The PDK used here is ASAP7 with modified .lib files: the timing, capacitance and power values were changed, while the .lef, .gds and wire RC files are unchanged. All results below are for the modified .lib, and differ from what the original PDK gives.

`src/rtl/sqwave_gen_module_if.sv`:
```
// Control/status bundle between a sequencer and the square-wave/burst generator.
// The sequencer owns the request and configuration lines; the generator owns
// the waveform, status and observation lines.
interface sqwave_gen_module_if #(
  parameter int unsigned CNT_W   = 5,
  parameter int unsigned BURST_W = 8
);

  // Requests and run-time configuration
  logic               start;
  logic               stop;
  logic               mode;
  logic [CNT_W-1:0]   high_len;
  logic [CNT_W-1:0]   low_len;
  logic [BURST_W-1:0] burst_num;

  // Waveform, status and observation
  logic               q;
  logic               busy;
  logic               done;
  logic [CNT_W-1:0]   sq_cnt;
  logic [1:0]         sq_st;

  modport master (
    output start, stop, mode, high_len, low_len, burst_num,
    input  q, busy, done, sq_cnt, sq_st
  );

  modport slave (
    input  start, stop, mode, high_len, low_len, burst_num,
    output q, busy, done, sq_cnt, sq_st
  );

endinterface

```
`src/rtl/sqwave_gen_module.sv`:
```
// Square-wave / burst generator.
// Produces a registered waveform with programmable high and low phase lengths,
// either continuously or for a fixed number of periods. Configuration is
// captured on an accepted start and held until the next one; stop aborts from
// any state. Every output comes straight from a flop.
module sqwave_gen_module #(
  parameter int unsigned CNT_W   = 5,
  parameter int unsigned BURST_W = 8
) (
  input  logic                clk,
  input  logic                rst_n,
  sqwave_gen_module_if.slave  bus
);

  // State index is exported, so the encoding is fixed.
  typedef enum logic [1:0] {
    StIdle = 2'd0,
    StHigh = 2'd1,
    StLow  = 2'd2,
    StDone = 2'd3
  } state_e;

  state_e             state_q;
  logic               q_q;
  logic               busy_q;
  logic               done_q;
  logic [CNT_W-1:0]   cnt_q;
  logic [BURST_W-1:0] per_q;

  // Configuration captured at start
  logic [CNT_W-1:0]   high_q;
  logic [CNT_W-1:0]   low_q;
  logic [BURST_W-1:0] burst_q;
  logic               mode_q;

  logic [CNT_W-1:0]   high_clamp;
  logic [CNT_W-1:0]   low_clamp;
  logic [BURST_W-1:0] burst_clamp;
  logic               high_last;
  logic               low_last;
  logic [BURST_W-1:0] per_inc;
  logic               burst_end;
  logic               accept;

  // A zero length or count would never terminate a phase, so it is stored as 1.
  assign high_clamp  = (bus.high_len  == '0) ? CNT_W'(1)   : bus.high_len;
  assign low_clamp   = (bus.low_len   == '0) ? CNT_W'(1)   : bus.low_len;
  assign burst_clamp = (bus.burst_num == '0) ? BURST_W'(1) : bus.burst_num;

  assign high_last = (cnt_q == high_q - CNT_W'(1));
  assign low_last  = (cnt_q == low_q - CNT_W'(1));

  // Period counter saturates so a long continuous run never wraps.
  assign per_inc   = (per_q == '1) ? per_q : per_q + BURST_W'(1);
  assign burst_end = mode_q && (per_inc == burst_q);

  // Stop has priority over a simultaneous start.
  assign accept = bus.start && !bus.stop;

  // Phase sequencing with registered waveform and status outputs.
  always_ff @(posedge clk or negedge rst_n) begin
    if (!rst_n) begin
      state_q <= StIdle;
      q_q     <= 1'b0;
      busy_q  <= 1'b0;
      done_q  <= 1'b0;
      cnt_q   <= '0;
      per_q   <= '0;
      high_q  <= '0;
      low_q   <= '0;
      burst_q <= '0;
      mode_q  <= 1'b0;
    end else begin
      done_q <= 1'b0;
      unique case (state_q)
        StIdle: begin
          q_q   <= 1'b0;
          cnt_q <= '0;
          if (accept) begin
            high_q  <= high_clamp;
            low_q   <= low_clamp;
            burst_q <= burst_clamp;
            mode_q  <= bus.mode;
            per_q   <= '0;
            state_q <= StHigh;
            q_q     <= 1'b1;
            busy_q  <= 1'b1;
          end
        end

        StHigh: begin
          if (bus.stop) begin
            state_q <= StIdle;
            q_q     <= 1'b0;
            busy_q  <= 1'b0;
            cnt_q   <= '0;
          end else if (high_last) begin
            state_q <= StLow;
            q_q     <= 1'b0;
            cnt_q   <= '0;
          end else begin
            cnt_q <= cnt_q + CNT_W'(1);
          end
        end

        StLow: begin
          if (bus.stop) begin
            state_q <= StIdle;
            q_q     <= 1'b0;
            busy_q  <= 1'b0;
            cnt_q   <= '0;
          end else if (low_last) begin
            cnt_q <= '0;
            per_q <= per_inc;
            if (burst_end) begin
              state_q <= StDone;
              q_q     <= 1'b0;
              done_q  <= 1'b1;
            end else begin
              state_q <= StHigh;
              q_q     <= 1'b1;
            end
          end else begin
            cnt_q <= cnt_q + CNT_W'(1);
          end
        end

        StDone: begin
          // Single-cycle completion marker; stop here leads to the same place.
          state_q <= StIdle;
          q_q     <= 1'b0;
          busy_q  <= 1'b0;
          cnt_q   <= '0;
        end
      endcase
    end
  end

  assign bus.q      = q_q;
  assign bus.busy   = busy_q;
  assign bus.done   = done_q;
  assign bus.sq_cnt = cnt_q;
  assign bus.sq_st  = state_q;

  // Structural invariants of the registered outputs.
  a_busy_state: assert property (@(posedge clk) disable iff (!rst_n)
    busy_q == (state_q != StIdle));
  a_q_state: assert property (@(posedge clk) disable iff (!rst_n)
    q_q == (state_q == StHigh));
  a_done_state: assert property (@(posedge clk) disable iff (!rst_n)
    done_q == (state_q == StDone));
  a_done_pulse: assert property (@(posedge clk) disable iff (!rst_n)
    done_q |=> !done_q);
  a_high_cnt: assert property (@(posedge clk) disable iff (!rst_n)
    (state_q == StHigh) |-> (cnt_q < high_q));
  a_low_cnt: assert property (@(posedge clk) disable iff (!rst_n)
    (state_q == StLow) |-> (cnt_q < low_q));

endmodule

```
`src/flat_wrapper.sv`:
```
// flat-port wrapper written by rule: the top's interface ports become plain ports
module sqwave_gen_module_flat 
#(
  parameter int unsigned CNT_W   = 5,
  parameter int unsigned BURST_W = 8
)
  (clk, rst_n, bus_start, bus_stop, bus_mode, bus_high_len, bus_low_len, bus_burst_num, bus_q, bus_busy, bus_done, bus_sq_cnt, bus_sq_st);
  sqwave_gen_module_if #(.CNT_W(CNT_W), .BURST_W(BURST_W)) bus_i ();
  input  logic clk;
  input  logic rst_n;
  input wire logic [$bits(bus_i.start)-1:0] bus_start;
  input wire logic [$bits(bus_i.stop)-1:0] bus_stop;
  input wire logic [$bits(bus_i.mode)-1:0] bus_mode;
  input wire logic [$bits(bus_i.high_len)-1:0] bus_high_len;
  input wire logic [$bits(bus_i.low_len)-1:0] bus_low_len;
  input wire logic [$bits(bus_i.burst_num)-1:0] bus_burst_num;
  output wire logic [$bits(bus_i.q)-1:0] bus_q;
  output wire logic [$bits(bus_i.busy)-1:0] bus_busy;
  output wire logic [$bits(bus_i.done)-1:0] bus_done;
  output wire logic [$bits(bus_i.sq_cnt)-1:0] bus_sq_cnt;
  output wire logic [$bits(bus_i.sq_st)-1:0] bus_sq_st;
  assign bus_i.start = bus_start;
  assign bus_i.stop = bus_stop;
  assign bus_i.mode = bus_mode;
  assign bus_i.high_len = bus_high_len;
  assign bus_i.low_len = bus_low_len;
  assign bus_i.burst_num = bus_burst_num;
  assign bus_q = bus_i.q;
  assign bus_busy = bus_i.busy;
  assign bus_done = bus_i.done;
  assign bus_sq_cnt = bus_i.sq_cnt;
  assign bus_sq_st = bus_i.sq_st;
  sqwave_gen_module #(.CNT_W(CNT_W), .BURST_W(BURST_W)) u_core (.clk(clk), .rst_n(rst_n), .bus(bus_i));
endmodule
```
`config.mk`:
```
export PLATFORM = asap7
export DESIGN_NAME = sqwave_gen_module_flat
export DESIGN_NICKNAME = d
export VERILOG_FILES = /design/src/rtl/sqwave_gen_module_if.sv /design/src/rtl/sqwave_gen_module.sv /design/src/flat_wrapper.sv
export SDC_FILE = /design/constraint.sdc
export NUM_CORES = 1
export LEC_CHECK = 0
export BC_NLDM_LIB_FILES = /design/modified/asap7sc7p5t_AO_RVT_FF_nldm_211120.lib /design/modified/asap7sc7p5t_INVBUF_RVT_FF_nldm_220122.lib /design/modified/asap7sc7p5t_OA_RVT_FF_nldm_211120.lib /design/modified/asap7sc7p5t_SIMPLE_RVT_FF_nldm_211120.lib /design/modified/asap7sc7p5t_SEQ_RVT_FF_nldm_220123.lib
export BUFFER_PORTS_ARGS = -buffer_cell BUFx2_ASAP7_75t_R
export CELL_PAD_IN_SITES_DETAIL_PLACEMENT = 1
export CELL_PAD_IN_SITES_GLOBAL_PLACEMENT = 1
export CORE_MARGIN = 1
export CORE_UTILIZATION = 41
export CORNER = BC
export DETAILED_ROUTE_END_ITERATION = 10
export PLACE_DENSITY_LB_ADDON = 0.1
export SETUP_SLACK_MARGIN = 5.0
export SLEW_MARGIN = 20
export SYNTH_ARGS = -nofsm -noshare
export SYNTH_HDL_FRONTEND = slang
export SYNTH_SLANG_ARGS = --single-unit
```
`constraint.sdc`:
```
# times in ps, capacitances in fF
create_clock -name clk -period 410 [get_ports clk]
set_clock_uncertainty 20 [all_clocks]
set_input_delay 41 -clock clk [delete_from_list [all_inputs] [get_ports clk]]
set_output_delay 41 -clock clk [all_outputs]
set_load 5 [all_outputs]
```
`asap7_excerpts/config.mk`:
```
# From asap7/config.mk (excerpt)
# The design's config.mk overrides what is set with ?=.
export DONT_USE_CELLS          = *x1p*_ASAP7* *xp*_ASAP7*
export DONT_USE_CELLS          += SDF* ICG*
export PLACE_DENSITY ?= 0.60
export MIN_ROUTING_LAYER       ?= M2
export MIN_CLK_ROUTING_LAYER   ?= M4
export MAX_ROUTING_LAYER       ?= M7
```
`asap7_excerpts/tech.lef`:
```
# From asap7/lef/asap7_tech_1x_201209.lef (excerpt)
LAYER M2
  TYPE ROUTING ;
  DIRECTION HORIZONTAL ;
  WIDTH 0.018 ;
  PITCH 0.045 0.036 ;
END M2
LAYER M3
  TYPE ROUTING ;
  DIRECTION VERTICAL ;
  PITCH 0.036 ;
  WIDTH 0.018 ;
END M3
LAYER M4
  TYPE ROUTING ;
  DIRECTION HORIZONTAL ;
  PITCH 0.048 ;
  WIDTH 0.024 ;
END M4
LAYER M5
  TYPE ROUTING ;
  DIRECTION VERTICAL ;
  PITCH 0.048 ;
  WIDTH 0.024 ;
END M5
LAYER M6
  TYPE ROUTING ;
  DIRECTION HORIZONTAL ;
  PITCH 0.064 ;
  WIDTH 0.032 ;
END M6
LAYER M7
  TYPE ROUTING ;
  DIRECTION VERTICAL ;
  PITCH 0.064 ;
  WIDTH 0.032 ;
  TYPE ROUTING ;
  DIRECTION VERTICAL ;
END M7
# From asap7/lef/asap7sc7p5t_28_R_1x_220121a.lef (excerpt)
SITE asap7sc7p5t
  CLASS CORE ;
  SIZE 0.054 BY 0.270 ;
END asap7sc7p5t
```
`asap7_excerpts/setRC.tcl`:
```
# From asap7/setRC.tcl (excerpt)
# kohm/um and fF/um, for estimates until the routed wires are extracted.
set_layer_rc -layer M2 -resistance 4.62311E-02 -capacitance 1.84542E-01
set_layer_rc -layer M3 -resistance 3.63251E-02 -capacitance 1.53955E-01
set_layer_rc -layer M4 -resistance 2.03083E-02 -capacitance 1.89434E-01
set_layer_rc -layer M5 -resistance 1.93005E-02 -capacitance 1.71593E-01
set_layer_rc -layer M6 -resistance 1.18619E-02 -capacitance 1.76146E-01
set_layer_rc -layer M7 -resistance 1.25311E-02 -capacitance 1.47030E-01
set_wire_rc -signal -resistance 3.23151E-02 -capacitance 1.73323E-01
set_wire_rc -clock -resistance 5.13971E-02 -capacitance 1.44549E-01
```
`asap7_excerpts/modified/cells.lib`:
```
/* modified .lib (not the original values) */
/* Excerpt of the modified library that the flow read. Cells: for some kinds of gate, the type with
   the most total area after synthesis of run 1. It also covers part of the worst setup path after
   layout of run 1. Delay tables are given for some arcs of that path, cut to the rows and columns
   near its slews and loads. Of an arc's conditions, only those that set its delay on the path are
   kept. The other tables are samples, cut to their first index points. All files have the units and
   conditions of the first. Other cells, attributes and tables are omitted. */
/* /design/modified/asap7sc7p5t_AO_RVT_FF_nldm_211120.lib (modified) */
library (asap7sc7p5t_AO_RVT_FF_nldm_211120) {
  delay_model : table_lookup;
  capacitive_load_unit (1,ff);
  leakage_power_unit : "1pW";
  time_unit : "1ps";
  voltage_unit : "1V";
  input_threshold_pct_fall : 50;
  input_threshold_pct_rise : 50;
  nom_voltage : 0.77;
  output_threshold_pct_fall : 50;
  output_threshold_pct_rise : 50;
  slew_lower_threshold_pct_fall : 10;
  slew_lower_threshold_pct_rise : 10;
  slew_upper_threshold_pct_fall : 90;
  slew_upper_threshold_pct_rise : 90;
  lu_table_template (delay_template_7x7_x1) {
    variable_1 : input_net_transition;
    variable_2 : total_output_net_capacitance;
  }
  power_lut_template (power_template_7x7_x1) {
    variable_1 : input_transition_time;
    variable_2 : total_output_net_capacitance;
  }
  cell (AO21x1_ASAP7_75t_R) {
    area : 0.08748;
    leakage_power () {
      value : 61.5113;
    }
    pin (Y) {
      direction : output;
      function : "(A1 * A2) + (B)";
      timing () {
        related_pin : "A1";
        timing_sense : positive_unate;
        timing_type : combinational;
        cell_rise (delay_template_7x7_x1) {
          index_1 ("5, 10");
          index_2 ("0.72, 1.44, 2.88");
          values ( \
            "7.13719, 8.45385, 10.8122", \
            "7.64539, 8.96419, 11.3194" \
          );
        }
      }
      internal_power () {
        related_pin : "B";
        when : "(!A1 * !A2)";
        rise_power (power_template_7x7_x1) {
          index_1 ("5, 10");
          index_2 ("0.72, 1.44, 2.88");
          values ( \
            "0.134528, 0.140857, 0.146345", \
            "0.128069, 0.133276, 0.138957" \
          );
        }
      }
    }
    pin (A1) {
      direction : input;
      capacitance : 0.644808;
    }
    pin (A2) {
      direction : input;
      capacitance : 0.65954;
    }
    pin (B) {
      direction : input;
      capacitance : 0.659842;
    }
  }
}
/* /design/modified/asap7sc7p5t_INVBUF_RVT_FF_nldm_220122.lib (modified) */
library (asap7sc7p5t_INVBUF_RVT_FF_nldm_211120) {
  lu_table_template (delay_template_7x7_x1) {
    variable_1 : input_net_transition;
    variable_2 : total_output_net_capacitance;
  }
  cell (BUFx2_ASAP7_75t_R) {
    area : 0.0729;
    leakage_power () {
      value : 90.4577;
    }
    pin (Y) {
      direction : output;
      function : "A";
      timing () {
        related_pin : "A";
        timing_sense : positive_unate;
        timing_type : combinational;
        cell_rise (delay_template_7x7_x1) {
          index_1 ("5, 10, 20");
          index_2 ("1.44, 2.88, 5.76");
          values ( \
            "8.46978, 9.99623, 12.703", \
            "9.4875, 11.0101, 13.7184", \
            "11.2911, 12.8041, 15.5056" \
          );
        }
      }
    }
    pin (A) {
      direction : input;
      capacitance : 0.496256;
    }
  }
  cell (INVx1_ASAP7_75t_R) {
    area : 0.04374;
    leakage_power () {
      value : 23.8098;
    }
    pin (Y) {
      direction : output;
      function : "!A";
      timing () {
        related_pin : "A";
        timing_sense : negative_unate;
        timing_type : combinational;
        cell_rise (delay_template_7x7_x1) {
          index_1 ("5, 10, 20");
          index_2 ("0.72, 1.44");
          values ( \
            "2.93439, 4.05016", \
            "3.76945, 5.00027", \
            "4.95121, 6.58612" \
          );
        }
      }
    }
    pin (A) {
      direction : input;
      capacitance : 0.519624;
    }
  }
}
/* /design/modified/asap7sc7p5t_OA_RVT_FF_nldm_211120.lib (modified) */
library (asap7sc7p5t_OA_RVT_FF_nldm_211120) {
  lu_table_template (delay_template_7x7_x1) {
    variable_1 : input_net_transition;
    variable_2 : total_output_net_capacitance;
  }
  power_lut_template (power_template_7x7_x1) {
    variable_1 : input_transition_time;
    variable_2 : total_output_net_capacitance;
  }
  cell (OA21x2_ASAP7_75t_R) {
    area : 0.10206;
    leakage_power () {
      value : 106.554;
    }
    pin (Y) {
      direction : output;
      function : "(A1 * B) + (A2 * B)";
      timing () {
        related_pin : "A1";
        timing_sense : positive_unate;
        timing_type : combinational;
        cell_rise (delay_template_7x7_x1) {
          index_1 ("5, 10, 20");
          index_2 ("1.44, 2.88, 5.76");
          values ( \
            "9.94146, 11.55, 14.3052", \
            "10.8704, 12.4793, 15.2324", \
            "12.6514, 14.2437, 16.9912" \
          );
        }
      }
      internal_power () {
        related_pin : "B";
        when : "(!A1 * A2)";
        rise_power (power_template_7x7_x1) {
          index_1 ("5, 10, 20");
          index_2 ("1.44, 2.88, 5.76");
          values ( \
            "0.203412, 0.212825, 0.223315", \
            "0.197885, 0.206673, 0.217721", \
            "0.193429, 0.199718, 0.203592" \
          );
        }
      }
    }
    pin (A1) {
      direction : input;
      capacitance : 0.655458;
    }
    pin (A2) {
      direction : input;
      capacitance : 0.687399;
    }
    pin (B) {
      direction : input;
      capacitance : 0.6745;
    }
  }
}
/* /design/modified/asap7sc7p5t_SIMPLE_RVT_FF_nldm_211120.lib (modified) */
library (asap7sc7p5t_SIMPLE_RVT_FF_nldm_250407) {
  lu_table_template (delay_template_7x7) {
    variable_1 : input_net_transition;
    variable_2 : total_output_net_capacitance;
  }
  cell (AND3x1_ASAP7_75t_R) {
    area : 0.08748;
    cell_leakage_power : 69.6409;
    leakage_power () {
      value : 69.6409;
    }
    pin (Y) {
      direction : output;
      function : "(A * B * C)";
    }
    pin (A) {
      direction : input;
      capacitance : 0.516124;
    }
    pin (B) {
      direction : input;
      capacitance : 0.483833;
    }
    pin (C) {
      direction : input;
      capacitance : 0.509879;
    }
  }
  cell (AND4x1_ASAP7_75t_R) {
    area : 0.10206;
    pin (Y) {
      direction : output;
      function : "(A * B * C * D)";
      timing () {
        related_pin : "B";
        timing_sense : positive_unate;
        timing_type : combinational;
        cell_rise (delay_template_7x7) {
          index_1 ("10, 20, 40");
          index_2 ("1.44, 2.88, 5.76");
          values ( \
            "14.7217, 17.6692, 22.7884", \
            "15.9189, 18.8666, 23.9848", \
            "17.8618, 20.8729, 26.0926" \
          );
        }
      }
    }
    pin (A) {
      direction : input;
      capacitance : 0.519496;
    }
    pin (B) {
      direction : input;
      capacitance : 0.484949;
    }
    pin (C) {
      direction : input;
      capacitance : 0.483568;
    }
    pin (D) {
      direction : input;
      capacitance : 0.497744;
    }
  }
  cell (MAJx2_ASAP7_75t_R) {
    area : 0.13122;
    cell_leakage_power : 203.87;
    leakage_power () {
      value : 203.87;
    }
    pin (Y) {
      direction : output;
      function : "(A * B) + (A * C) + (B * C)";
      timing () {
        related_pin : "A";
        timing_sense : positive_unate;
        timing_type : combinational;
        cell_rise (delay_template_7x7) {
          index_1 ("5, 10, 20");
          index_2 ("1.44, 2.88");
          values ( \
            "12.057, 13.9224", \
            "13.1049, 14.9674", \
            "15.1777, 17.0347" \
          );
        }
      }
    }
    pin (A) {
      direction : input;
      capacitance : 0.580878;
    }
    pin (B) {
      direction : input;
      capacitance : 1.10062;
    }
    pin (C) {
      direction : input;
      capacitance : 0.947813;
    }
  }
  cell (NAND2x1_ASAP7_75t_R) {
    area : 0.08748;
    cell_leakage_power : 104.423;
    leakage_power () {
      value : 104.423;
    }
    pin (Y) {
      direction : output;
      function : "(!A) + (!B)";
      timing () {
        related_pin : "A";
        timing_sense : negative_unate;
        timing_type : combinational;
        cell_rise (delay_template_7x7) {
          index_1 ("5, 10");
          index_2 ("0.72, 1.44, 2.88");
          values ( \
            "4.65296, 5.85432, 8.18958", \
            "5.63639, 6.84492, 9.19608" \
          );
        }
      }
    }
    pin (A) {
      direction : input;
      capacitance : 0.852394;
    }
    pin (B) {
      direction : input;
      capacitance : 0.853634;
    }
  }
  cell (NOR2x1_ASAP7_75t_R) {
    area : 0.08748;
    cell_leakage_power : 49.084;
    leakage_power () {
      value : 49.084;
    }
    pin (Y) {
      direction : output;
      function : "(!A * !B)";
      timing () {
        related_pin : "A";
        timing_sense : negative_unate;
        timing_type : combinational;
        cell_rise (delay_template_7x7) {
          index_1 ("5, 10, 20");
          index_2 ("0.72, 1.44");
          values ( \
            "5.28561, 6.75721", \
            "6.23502, 7.75359", \
            "7.45817, 9.26872" \
          );
        }
      }
    }
    pin (A) {
      direction : input;
      capacitance : 1.06765;
    }
    pin (B) {
      direction : input;
      capacitance : 1.08211;
    }
  }
  cell (OR3x1_ASAP7_75t_R) {
    area : 0.08748;
    cell_leakage_power : 107.026;
    leakage_power () {
      value : 107.026;
    }
    pin (Y) {
      direction : output;
      function : "(A) + (B) + (C)";
    }
    pin (A) {
      direction : input;
      capacitance : 0.673306;
    }
    pin (B) {
      direction : input;
      capacitance : 0.631583;
    }
    pin (C) {
      direction : input;
      capacitance : 0.665656;
    }
  }
  cell (OR4x2_ASAP7_75t_R) {
    area : 0.11664;
    pin (Y) {
      direction : output;
      function : "(A) + (B) + (C) + (D)";
      timing () {
        related_pin : "A";
        timing_sense : positive_unate;
        timing_type : combinational;
        cell_fall (delay_template_7x7) {
          index_1 ("10, 20, 40");
          index_2 ("5.76, 11.52");
          values ( \
            "20.2326, 24.8723", \
            "21.638, 26.2733", \
            "24.6591, 29.2982" \
          );
        }
      }
    }
    pin (A) {
      direction : input;
      capacitance : 0.676662;
    }
    pin (B) {
      direction : input;
      capacitance : 0.632389;
    }
    pin (C) {
      direction : input;
      capacitance : 0.630033;
    }
    pin (D) {
      direction : input;
      capacitance : 0.648606;
    }
  }
  cell (TIEHIx1_ASAP7_75t_R) {
    area : 0.04374;
    cell_leakage_power : 1.33186;
    leakage_power () {
      value : 1.33186;
    }
    pin (H) {
      direction : output;
      function : "1";
    }
  }
  cell (XNOR2x1_ASAP7_75t_R) {
    area : 0.17496;
    pin (Y) {
      direction : output;
      function : "(A * B) + (!A * !B)";
      timing () {
        related_pin : "B";
        timing_sense : positive_unate;
        timing_type : combinational;
        when : "A";
        cell_rise (delay_template_7x7) {
          index_1 ("5, 10");
          index_2 ("0.72, 1.44");
          values ( \
            "12.0306, 13.2453", \
            "12.8079, 14.0188" \
          );
        }
      }
    }
    pin (A) {
      direction : input;
      capacitance : 1.66441;
    }
    pin (B) {
      direction : input;
      capacitance : 1.68225;
    }
  }
  cell (XNOR2x2_ASAP7_75t_R) {
    area : 0.16038;
    cell_leakage_power : 132.754;
    leakage_power () {
      value : 132.754;
    }
    pin (Y) {
      direction : output;
      function : "(A * B) + (!A * !B)";
    }
    pin (A) {
      direction : input;
      capacitance : 1.07142;
    }
    pin (B) {
      direction : input;
      capacitance : 1.0042;
    }
  }
}
/* /design/modified/asap7sc7p5t_SEQ_RVT_FF_nldm_220123.lib (modified) */
library (asap7sc7p5t_SEQ_RVT_FF_nldm_220123) {
  lu_table_template (delay_template_7x7) {
    variable_1 : input_net_transition;
    variable_2 : total_output_net_capacitance;
  }
  power_lut_template (passive_power_template_7x1) {
    variable_1 : input_transition_time;
  }
  cell (DFFASRHQNx1_ASAP7_75t_R) {
    area : 0.37908;
    leakage_power () {
      value : 263.126;
    }
    pin (QN) {
      direction : output;
      function : "IQN";
      timing () {
        related_pin : "CLK";
        timing_sense : non_unate;
        timing_type : rising_edge;
        cell_fall (delay_template_7x7) {
          index_1 ("5, 10, 20, 40");
          index_2 ("5.76, 11.52");
          values ( \
            "36.0895, 46.0324", \
            "37.0719, 47.0145", \
            "38.8672, 48.808", \
            "41.5203, 51.4671" \
          );
        }
      }
    }
    pin (CLK) {
      direction : input;
      capacitance : 0.503152;
      internal_power () {
        when : "(!D * !RESETN * !SETN * !QN)";
        rise_power (passive_power_template_7x1) {
          index_1 ("5, 10");
          values ( \
            "0.424815, 0.418668" \
          );
        }
      }
    }
    pin (D) {
      direction : input;
      capacitance : 0.623429;
    }
    pin (RESETN) {
      direction : input;
      capacitance : 0.802909;
    }
    pin (SETN) {
      direction : input;
      capacitance : 1.16446;
    }
    ff (IQN,IQNN) {
      clear : "!SETN";
      clocked_on : "CLK";
      next_state : "!D";
      preset : "!RESETN";
    }
  }
}
```
The following results are with the modified .lib, not the original.
# Word level (Yosys, flattened, before mapping)
# Cells that the tools add are included.
totals:
  reg_bits: 37
  output_inout_bits: 10
op_classes:
  add_sub_neg: 4
  eq_ne: 13
  n_mux: 34
  reduce_logical: 15
ops:
  columns: ["cell", "n"]
  rows:
  - ["2-to-1 mux 8 bit", 5]
  - ["2-to-1 mux 5 bit", 6]
  - ["one-hot mux 8 bit (2 select lines)", 1]
  - ["one-hot mux 5 bit (3 select lines)", 1]
  - ["2-to-1 mux 1 bit", 12]
  - ["2-to-1 mux 2 bit", 6]
  - ["equality test 5 bit", 2]
  - ["logical NOT 5 bit", 2]
  - ["subtractor 5 x 1 -> 5 bit (second input constant)", 2]
  - ["adder 8 x 1 -> 8 bit (second input constant)", 1]
  - ["equality test 8 bit", 1]
  - ["equality test 8 bit (second input constant)", 1]
  - ["logical NOT 8 bit", 1]
  - ["one-hot mux 2 bit (4 select lines)", 1]
  - ["!= test 2 x 1 -> 1 bit (second input constant)", 3]
  - ["!= test 3 x 2 -> 1 bit (second input constant)", 2]
  - ["AND reduction 2 bit", 3]
  - ["adder 5 x 1 -> 5 bit (second input constant)", 1]
  - ["equality test 2 bit (second input constant)", 2]
  - ["one-hot mux 1 bit (4 select lines)", 1]
  - ["AND reduction 4 bit", 1]
  - ["OR reduction 2 bit", 2]
  - ["one-hot mux 1 bit (3 select lines)", 1]
  - ["AND reduction 3 bit", 1]
  - ["other kinds (6)", 7]

# Depth between registers and ports, before layout
# Gate-level depths: netlist of run 1.
logic_depth:
  depth_word: 8
  depth_mapped: 9
  mapped_depth_nobuf: 7

# Worst setup path before layout of run 1
# Ideal clock, no wire load.
synth_path:
  kind: "reg-to-reg"
  from: "register u_core.cnt_q[2], in the netlist u_core.bus.sq_cnt[2]"
  to: "register u_core.per_q[4]"
  arrival_time_ps: 134.8
  path_slack_ps: 245.9
  path_stages_with_launch: 9
  path_buffers: 1
  period_less_slack_ps: 164.1
  cell_sequence: "DFFASRHQNx1 -> XOR2x2 -> AND4x1 -> OA21x2 -> OA211x2 -> OA21x2 -> BUFx4f -> AND4x1 -> AO21x2"
synth_between:
  elab_chain_len: 3
synth_rtl:
  columns: ["element", "line", "text"]
  rows:
  - ["from (decl)", "sqwave_gen_module.sv:27", "logic [CNT_W-1:0] cnt_q;"]
  - ["from (signal assigned)", "sqwave_gen_module.sv:102", "cnt_q <= cnt_q + CNT_W'(1);"]
  - ["from (signal assigned)", "sqwave_gen_module.sv:124", "cnt_q <= cnt_q + CNT_W'(1);"]
  - ["equality test 5 bit", "sqwave_gen_module.sv:51", "assign low_last = (cnt_q == low_q - CNT_W'(1));"]
  - ["!= test 2 x 1 -> 1 bit (no source line)", null, null]
  - ["AND reduction 4 bit (no source line)", null, null]
  - ["to (signal assigned)", "sqwave_gen_module.sv:114", "per_q <= per_inc;"]
  - ["to (decl)", "sqwave_gen_module.sv:28", "logic [BURST_W-1:0] per_q;"]
# Every way passes these cells.
# A chain may end at the register's enable or synchronous reset.

# Worst setup path in the final report of run 1
layout_path:
  from: "register u_core.per_q[0]"
  to: "register u_core.state_q[1], in the netlist u_core.bus.sq_st[1]"
layout_between:
  elab_chain_len: 8
  word_cells_on_any_way: 9
layout_rtl:
  columns: ["element", "line", "text"]
  rows:
  - ["adder 8 x 1 -> 8 bit or equality test 8 bit (tied branches)", "sqwave_gen_module.sv:54", "assign per_inc = (per_q == '1) ? per_q : per_q + BURST_W'(1);"]
  - ["2-to-1 mux 8 bit *", "sqwave_gen_module.sv:54", null]
  - ["equality test 8 bit *", "sqwave_gen_module.sv:55", "assign burst_end = mode_q && (per_inc == burst_q);"]
  - ["logical AND 1 bit *", "sqwave_gen_module.sv:55", null]
  - ["2-to-1 mux 2 bit *", "sqwave_gen_module.sv:115", "if (burst_end) begin"]
  - ["2-to-1 mux 2 bit *", "sqwave_gen_module.sv:112", "end else if (low_last) begin"]
  - ["2-to-1 mux 2 bit *", "sqwave_gen_module.sv:107", "if (bus.stop) begin"]
  - ["one-hot mux 2 bit (4 select lines) *", "sqwave_gen_module.sv:75", "unique case (state_q)"]
  - ["to (signal assigned)", "sqwave_gen_module.sv:108", "state_q <= StIdle;"]
  - ["to (signal assigned)", "sqwave_gen_module.sv:116", "state_q <= StDone;"]
  - ["to (signal assigned)", "sqwave_gen_module.sv:120", "state_q <= StHigh;"]
  - ["to (decl)", "sqwave_gen_module.sv:23", "state_e state_q;"]
# Mark *: on every way between the ends. The rest lies on a longest branch, timed or not. The select of a mux whose other input is x is not followed.

# The excerpt's cells in the synthesized netlist of run 1
synth_cells_by_type:
  columns: ["cell_type", "n", "area_um2"]
  rows:
  - ["DFFASRHQNx1", 37, 14.026]
  - ["AO21x1", 27, 2.362]
  - ["OA21x2", 14, 1.429]
  - ["NOR2x1", 16, 1.400]
  - ["XNOR2x2", 8, 1.283]
  - ["AND3x1", 14, 1.225]
  - ["OR3x1", 13, 1.137]
  - ["INVx1", 24, 1.050]
  - ["NAND2x1", 11, 0.962]
  - ["BUFx2", 9, 0.656]
  - ["AND4x1", 5, 0.510]
  - ["XNOR2x1", 1, 0.175]
  - ["MAJx2", 1, 0.131]
  - ["OR4x2", 1, 0.117]
  - ["TIEHIx1", 1, 0.044]
  - ["other types (19)", 69, 8.165]
  - ["all cells", 251, 34.671]

# Slew, load and delay along the final worst setup path of run 1
# Extracted parasitics: loads include the wires, and delays are computed at the effective capacitance, not at the whole load.
layout_launch:
  kind: "reg-to-reg"
  launch_clk_at_ps: 25.3
layout_path_arcs:
  columns: ["cell_type", "arc", "edge_in_out", "wire_delay_in_ps", "input_slew_ps", "fanout", "output_load_fF", "arc_delay_ps"]
  rows:
  - ["DFFASRHQNx1", "CLK to QN", "rise to fall", 0.0, 18.5, 9, 8.01, 42.2]
  - ["OR4x2", "A to Y", "fall to fall", 0.5, 34.3, 8, 6.60, 24.0]
  - ["OR4x1", "D to Y", "fall to fall", 1.2, 15.2, 2, 1.68, 16.5]
  - ["NAND2x1", "A to Y", "fall to rise", 0.1, 8.4, 1, 1.73, 7.0]
  - ["XNOR2x1", "B to Y", "rise to rise", 0.1, 9.3, 1, 0.53, 12.4]
  - ["AND4x1", "B to Y", "rise to rise", 0.0, 10.3, 2, 2.21, 16.3]
  - ["AND5x2", "A to Y", "rise to rise", 0.1, 11.9, 2, 1.24, 14.4]
  - ["OA21x2", "A1 to Y", "rise to rise", 0.0, 7.0, 1, 0.70, 9.5]
layout_capture:
  arrival_time_ps: 169.7
  required_ps: 406.3
  path_slack_ps: 236.6

The following results are with the modified .lib, not the original.
==> results of run 1 <==
[cells in the mapped netlist, types with 2 or more instances]
master | number | area share (%)
OR4x1 | 7 | 2.1
XNOR2x2 | 8 | 3.7
OR2x2 | 7 | 1.8
AOI21x1 | 8 | 2.7
BUFx2 | 9 | 1.9
AND3x1 | 14 | 3.5
DFFASRHQNx1 | 37 | 40
OA211x2 | 3 | 1.0
NOR2x1 | 16 | 4.0
NAND2x1 | 11 | 2.8
INVx1 | 24 | 3.0
OAI21x1 | 9 | 3.0
OR3x1 | 13 | 3.3
XOR2x2 | 7 | 3.2
AND4x1 | 5 | 1.5
OA21x2 | 14 | 4.1
BUFx6f | 3 | 1.3
AO21x1 | 27 | 6.8
BUFx3 | 2 | 0.50
NOR3x1 | 3 | 1.4
AND2x2 | 11 | 2.8
[cell families after synthesis]
family | Yosys count | share of synthesized area (%)
AND/OR/NAND/NOR | 93 | 25.8
XOR/XNOR | 16 | 7.44
adder cells (fa/ha/maj) | 1 | 0.378
other | 1 | 0.126
flip-flops | 37 | 40.5
AO/OA/AOI/OAI | 64 | 18.8
buffers and inverters | 39 | 7.02
[per-stage QoR]
stage,utilization [%],hold WS (ps)
2_1_floorplan,-,4.45
3_3_place_gp,48.1,5.93
3_5_place_dp,48.1,6.42
4_1_cts,48.9,0.485
5_1_grt,49.0,0.0248
6_report,49.0,1.48
[power by group through the flow]
stage / combinational [mW] / sequential, mW / clock, mW
2_1_floorplan: 0.339 / 0.280 / 0
3_3_place_gp: 0.337 / 0.307 / 0
3_5_place_dp: 0.339 / 0.308 / 0
4_1_cts: 0.340 / 0.303 / 0.0749
5_1_grt: 0.356 / 0.308 / 0.0795
6_report: 0.338 / 0.302 / 0.0734
[routing by layer]
layer | global-route usage, % | vias up
M6 | 0 | 0
M7 | 0 | -
M2 | 16.8 | 1370
M4 | 2.27 | 16
M5 | 1.85 | 0
M3 | 12.9 | 97
M1 | - | 936
[registers in the layout, indices dropped and copies added, names as in the netlist]
signal / count
u_core.mode_q: 1
u_core.high_q: 5
u_core.per_q: 8
u_core.bus.done: 1
u_core.low_q: 5
u_core.bus.sq_cnt: 5
u_core.bus.q: 1
u_core.burst_q: 8
u_core.bus.busy: 1
u_core.bus.sq_st: 2
[critical path: cells and delay by family, from the launching register on]
family / cells / cell delay, ps
and+or+nand+nor: 5 / 78
xor gates and xnor gates: 1 / 12
AOI/OAI and AO/OA: 1 / 9
DFF: 1 / 42
[how the worst max path moves through the flow]
stage	start	end	cells past startpoint
3_5_place_dp	bus_stop	u_core.burst_q[7]	5
5_1_grt	u_core.per_q[0]	u_core.bus.sq_st[1]	7
4_1_cts	u_core.per_q[0]	u_core.bus.sq_st[1]	7
2_1_floorplan	u_core.bus.sq_cnt[2]	u_core.per_q[4]	8
3_3_place_gp	bus_stop	u_core.burst_q[7]	5
6_report	u_core.per_q[0]	u_core.bus.sq_st[1]	7
[area by class of cell]
| type | count | area (um^2) |
|---|---|---|
| Clock buffer | 5 | 0.365 |
| Clock inverter | 3 | 0.248 |
| Fill cell | 576 | 41.4 |
| Inverter | 24 | 1.05 |
| Multi-Input combinational cell | 174 | 18.2 |
| Sequential cell | 37 | 14.0 |
| Tap cell | 66 | 1.92 |
| Tie cell | 37 | 1.62 |
| Timing Repair Buffer | 34 | 2.48 |
==> qor.txt, run 1 <==
Status - finished, final reports clean
Die ar. - 125 um^2
Most frequent cells in the layout - 39 x BUFx2, 37 x DFFASRHQNx1, 37 x TIEHIx1, 27 x AO21x1, 24 x INVx1
Critical path's slowest cell - DFFASRHQNx1
Placement Cell Area - 39.1 um^2
Highest Signal Layer - M5
Clock power share - 10.3%
DPL Wire Length - 505 um
Drt total wl - 659 um
DP Cell Count - 370
Avg Cell Area, Syn - 0.138 um^2
CTS tree - done
Worst hold start - bus_burst_num[4]
Crit share post-route - 42.3%
R2R depth - 7
Final #Nets - 336
Min-Delay Path Class - in2reg
WP data required - 406 ps
Layout cell share with drive strength beyond 1 - 30.9%
Seq pwr share - 42.4%
Synthesized flop and latch total - 37
Post-Route Setup TNS - 0 ps
WHS Path Cells - 2
Sw frac - 39.1%
CTS Sinks - 37
PortBufs - 32
Post-Syn Instances - 251
Setup CP Type - reg2reg
Worst R2R Start - u_core.per_q[0]
Clk root buf - BUFx2
PnR Total Power - 0.714 mW
Num rows - 33
Cts repair resizes - 0
Net Sw Power - 0.279 mW
M4 WL - 43 um
Fin crit period - 173 ps
Die width - 11.2 um
Unrepaired setup endpoints after global routing - no
Achievable Freq - 5770 MHz
Yosys cell types - 34
Post-synthesis async set-or-reset flop share - 100%
Max stage delay on crit path - 42 ps
Hold buffer count at cts - 0
CP Data Arrival Time - 170 ps
H-Tree Depth - 2
Mapped Area - 34.7 um^2
Starting Density - 42.6%
Comb power frac - 47.3%
Final hold vios - 0
Int Pwr - 0.435 mW
Crit path cell chain - OR4x2, OR4x1, NAND2x1, XNOR2x1, AND4x1, AND5x2, OA21x2
Final non-filler cell total - 380
Setup WS pre-CTS - 240 ps
Area Overhead vs Synth - 15.0%
Max Cap Violations - 0
Post-route design area - 39.9 um^2
Leak Pwr - 22.2 nW
Die height - 11.2 um
Worst-Margin Slew - 127 ps
Post-synthesis sequential area ratio - 40.5%
Clock Path Buffers - 2
Core Region - 81.3 um^2
Crit path max fanout - 9
Crit path capture type - flop
DR pass1 iterations - 2
Worst vdd ir - 3.44 mV
Clock latency on the worst-skew pair - 26 ps
Total length of routed M3 wires - 296 um
Wl on M2 - 299 um
Setup bufs post-CTS - 0
DR vias - 2419
Io pins - 33
Ys flop type - DFFASRHQNx1
Commonest non-fill, non-tap cell in the layout - BUFx2
Power density cells - 17900 mW/mm^2
Max-slew violations - 0
Initial DRC count - 69
GR Overflow Total - 0
Antenna-violating nets left - 0
Setup Viol. Count Final - 0
Vias in the first global route - 2367
First-pass GRT wire length - 1110 um
Largest net degree at the start of global routing - 38
WHS Endpoint - u_core.burst_q[4]
R2R Path End - u_core.bus.sq_st[1]
Yosys warns - 1
Via density - 6.37
Reg2Reg Setup Slack - 237 ps
CTS Buf Count - 5
Ant. Diodes - 0
Wire per inst - 1.73 um
Setup crit start kind - flop
GRT Resource Usage Total - 6.90%
Final RePlAce weighted congestion - 0.533
Post-route DRC - 0
Slew headroom - 60.3%
Setup ws final - 237 ps
Clk slew on worst S/H paths - 20 ps
(Power assumes the default switching activity.)
==> inputs of run 2 (changes only) <==
clock period = 154 ps   (was 410 ps; I/O delays follow)
The following results are with the modified .lib, not the original.
==> run 2 against run 1 <==
Net effect: the run now ends with negative setup slack unresolved; wire length is 55% higher; sequential cell count stayed put; global-route usage grew 3.5 points; clock-buffer cell count stayed put; first-iteration DRC count down 5.8%; die area unchanged; critical path depth did not move; critical endpoint is now u_core.per_q[4]; highest routed layer unchanged.
==> qor.txt, run 2 (synthesis results as in run 1) <==
Total length of routed M3 wires - 517 um
GRT Resource Usage Total - 10.4%
Initial DRC count - 65
Die width - 11.2 um
Sw frac - 35.7%
Max Cap Violations - 0
Clock Path Buffers - 2
GR Overflow Total - 0
Largest registers - u_core.burst_q: 8 flops, u_core.per_q: 8 flops
Setup ws final - -6.55 ps
Reg2Reg Setup Slack - -7 ps
Fin crit period - 161 ps
Comb power frac - 62.1%
Post-route DRC - 0
CTS tree - done
H-Tree Depth - 2
Achievable Freq - 6230 MHz
Crit path max fanout - 6
Highest Signal Layer - M5
Violations in the final reports - negative setup slack
Area Overhead vs Synth - 47.4%
Max-slew violations - 0
Via density - 6.30
Seq pwr share - 30.0%
Unrepaired setup endpoints after global routing - yes
PortBufs - 32
Die ar. - 125 um^2
Setup crit start kind - flop
CTS Sinks - 37
Core Region - 81.3 um^2
Min-Delay Path Class - in2async
Net Sw Power - 0.900 mW
Antenna-violating nets left - 0
Worst path top cell family by delay - compound AO/OA/AOI/OAI gates
Largest net degree at the start of global routing - 38
Number of buffers and inverters on the critical path - 0
Clock power share - 7.9%
Most frequent cells in the layout - 117 x BUFx2, 48 x BUFx3, 37 x DFFASRHQNx1, 37 x TIEHIx1, 26 x AO21x1
First-pass GRT wire length - 1630 um
Crit path cell chain - XOR2x2, AND4x1, OA21x2, OA211x2, OA21x2, AND4x1, AO21x2
Int Pwr - 1.62 mW
CTS Buf Count - 5
DR vias - 3225
Starting Density - 42.6%
Crit share post-route - 104%
R2R depth - 7
Worst vdd ir - 10.5 mV
Power density cells - 49300 mW/mm^2
Clk root buf - BUFx2
Layout cell share with drive strength beyond 1 - 52.2%
Leak Pwr - 32.6 nW
Setup Viol. Count Final - 15
Max stage delay on crit path - 33 ps
Num rows - 33
Slew headroom - 72.0%
DPL Wire Length - 570 um
Io pins - 33
Worst hold slack - 0.471 ps
R2R Path End - u_core.per_q[4]
Status - complete, but fails checks
Vias in the first global route - 3111
Final hold vios - 0
Drt total wl - 1020 um
Crit path capture type - flop
Ant. Diodes - 0
Final RePlAce weighted congestion - 0.546
Wire per inst - 2.00 um
Wl on M2 - 375 um
Worst R2R Start - u_core.low_q[2]
Final #Nets - 468
Worst-Margin Slew - 89.6 ps
M4 WL - 109 um
PnR Total Power - 2.52 mW
DR pass1 iterations - 2
Commonest non-fill, non-tap cell in the layout - BUFx2
Critical path's slowest cell - DFFASRHQNx1
Setup WS pre-CTS - -3.78 ps
Clock latency on the worst-skew pair - 26 ps
CP Data Arrival Time - 157 ps
Setup CP Type - reg2reg
Die height - 11.2 um
WP data required - 151 ps
Clk slew on worst S/H paths - 19 ps
[run 2: cell count changes in the layout (fill, tap and decap cells not counted), moves of 2 or more]
cell    previous run  this run
BUFx2             39       117
BUFx3              0        48
BUFx6f             0         4
AND2x2            11         9
AND2x4             0         2
[run 2: power groups by stage]
stage / combinational (mW) / sequential, mW / clock, mW
3_5_place_dp: 1.22 / 0.762 / 0
3_3_place_gp: 1.20 / 0.759 / 0
6_report: 1.56 / 0.755 / 0.199
4_1_cts: 1.44 / 0.749 / 0.201
5_1_grt: 1.62 / 0.763 / 0.212
2_1_floorplan: 0.924 / 0.744 / 0
[run 2: how the worst max path moves through the flow]
stage                            endpoint  cells after the start                 start
after floorplan           u_core.per_q[4]                      8  u_core.bus.sq_cnt[2]
after global placement    u_core.per_q[5]                      6       u_core.low_q[3]
after detailed placement  u_core.per_q[5]                      6       u_core.low_q[3]
after CTS                 u_core.per_q[4]                      7       u_core.low_q[2]
after global routing      u_core.per_q[0]                      7  u_core.bus.sq_cnt[4]
final                     u_core.per_q[4]                      7       u_core.low_q[2]
[run 2: layer usage]
metal	GRT usage [%]	vias to the layer above
M2	23.2	1769
M3	22.3	237
M7	0	-
M4	2.50	19
M1	-	1200
M6	0	0
M5	2.09	0
[run 2: stage by stage]
stage               instance area [um^2]  TNS (ps)  instances  utilization [%]
floorplan                           36.5     -18.1        287                -
global placement                    43.0     -7.12        411             52.9
detailed placement                  43.0     -14.6        411             52.9
CTS                                 50.0     -29.2        504             61.5
global route                        51.1      -113        512             62.8
finish                              51.1     -60.1        512             62.8
[run 2: worst reg2reg max path: stages (launching register included)]
cell	delay, ps
DFFASRHQNx1	33
XOR2x2	25
AND4x1	13
OA21x2	10
OA211x2	15
OA21x2	16
AND4x1	13
AO21x2	7
[run 2: what timing repair did]
action,4_1_cts,5_1_grt
pin swaps,10,24
resized for setup,2,9
hold endpoints to repair,65,0
gates cloned,1,0
setup buffers,4,11
hold buffers,80,0
setup endpoints to repair,12,17
[run 2: layout make-up]
type / count / area, um^2
clock inverters: 3 / 0.248
inverters: 24 / 1.05
flip-flops and latches: 37 / 14.0
tie cells: 37 / 1.62
multi-input cells: 175 / 18.8
well taps: 66 / 1.92
fillers: 680 / 30.2
clock buffers: 5 / 0.365
repair buffers: 165 / 13.1
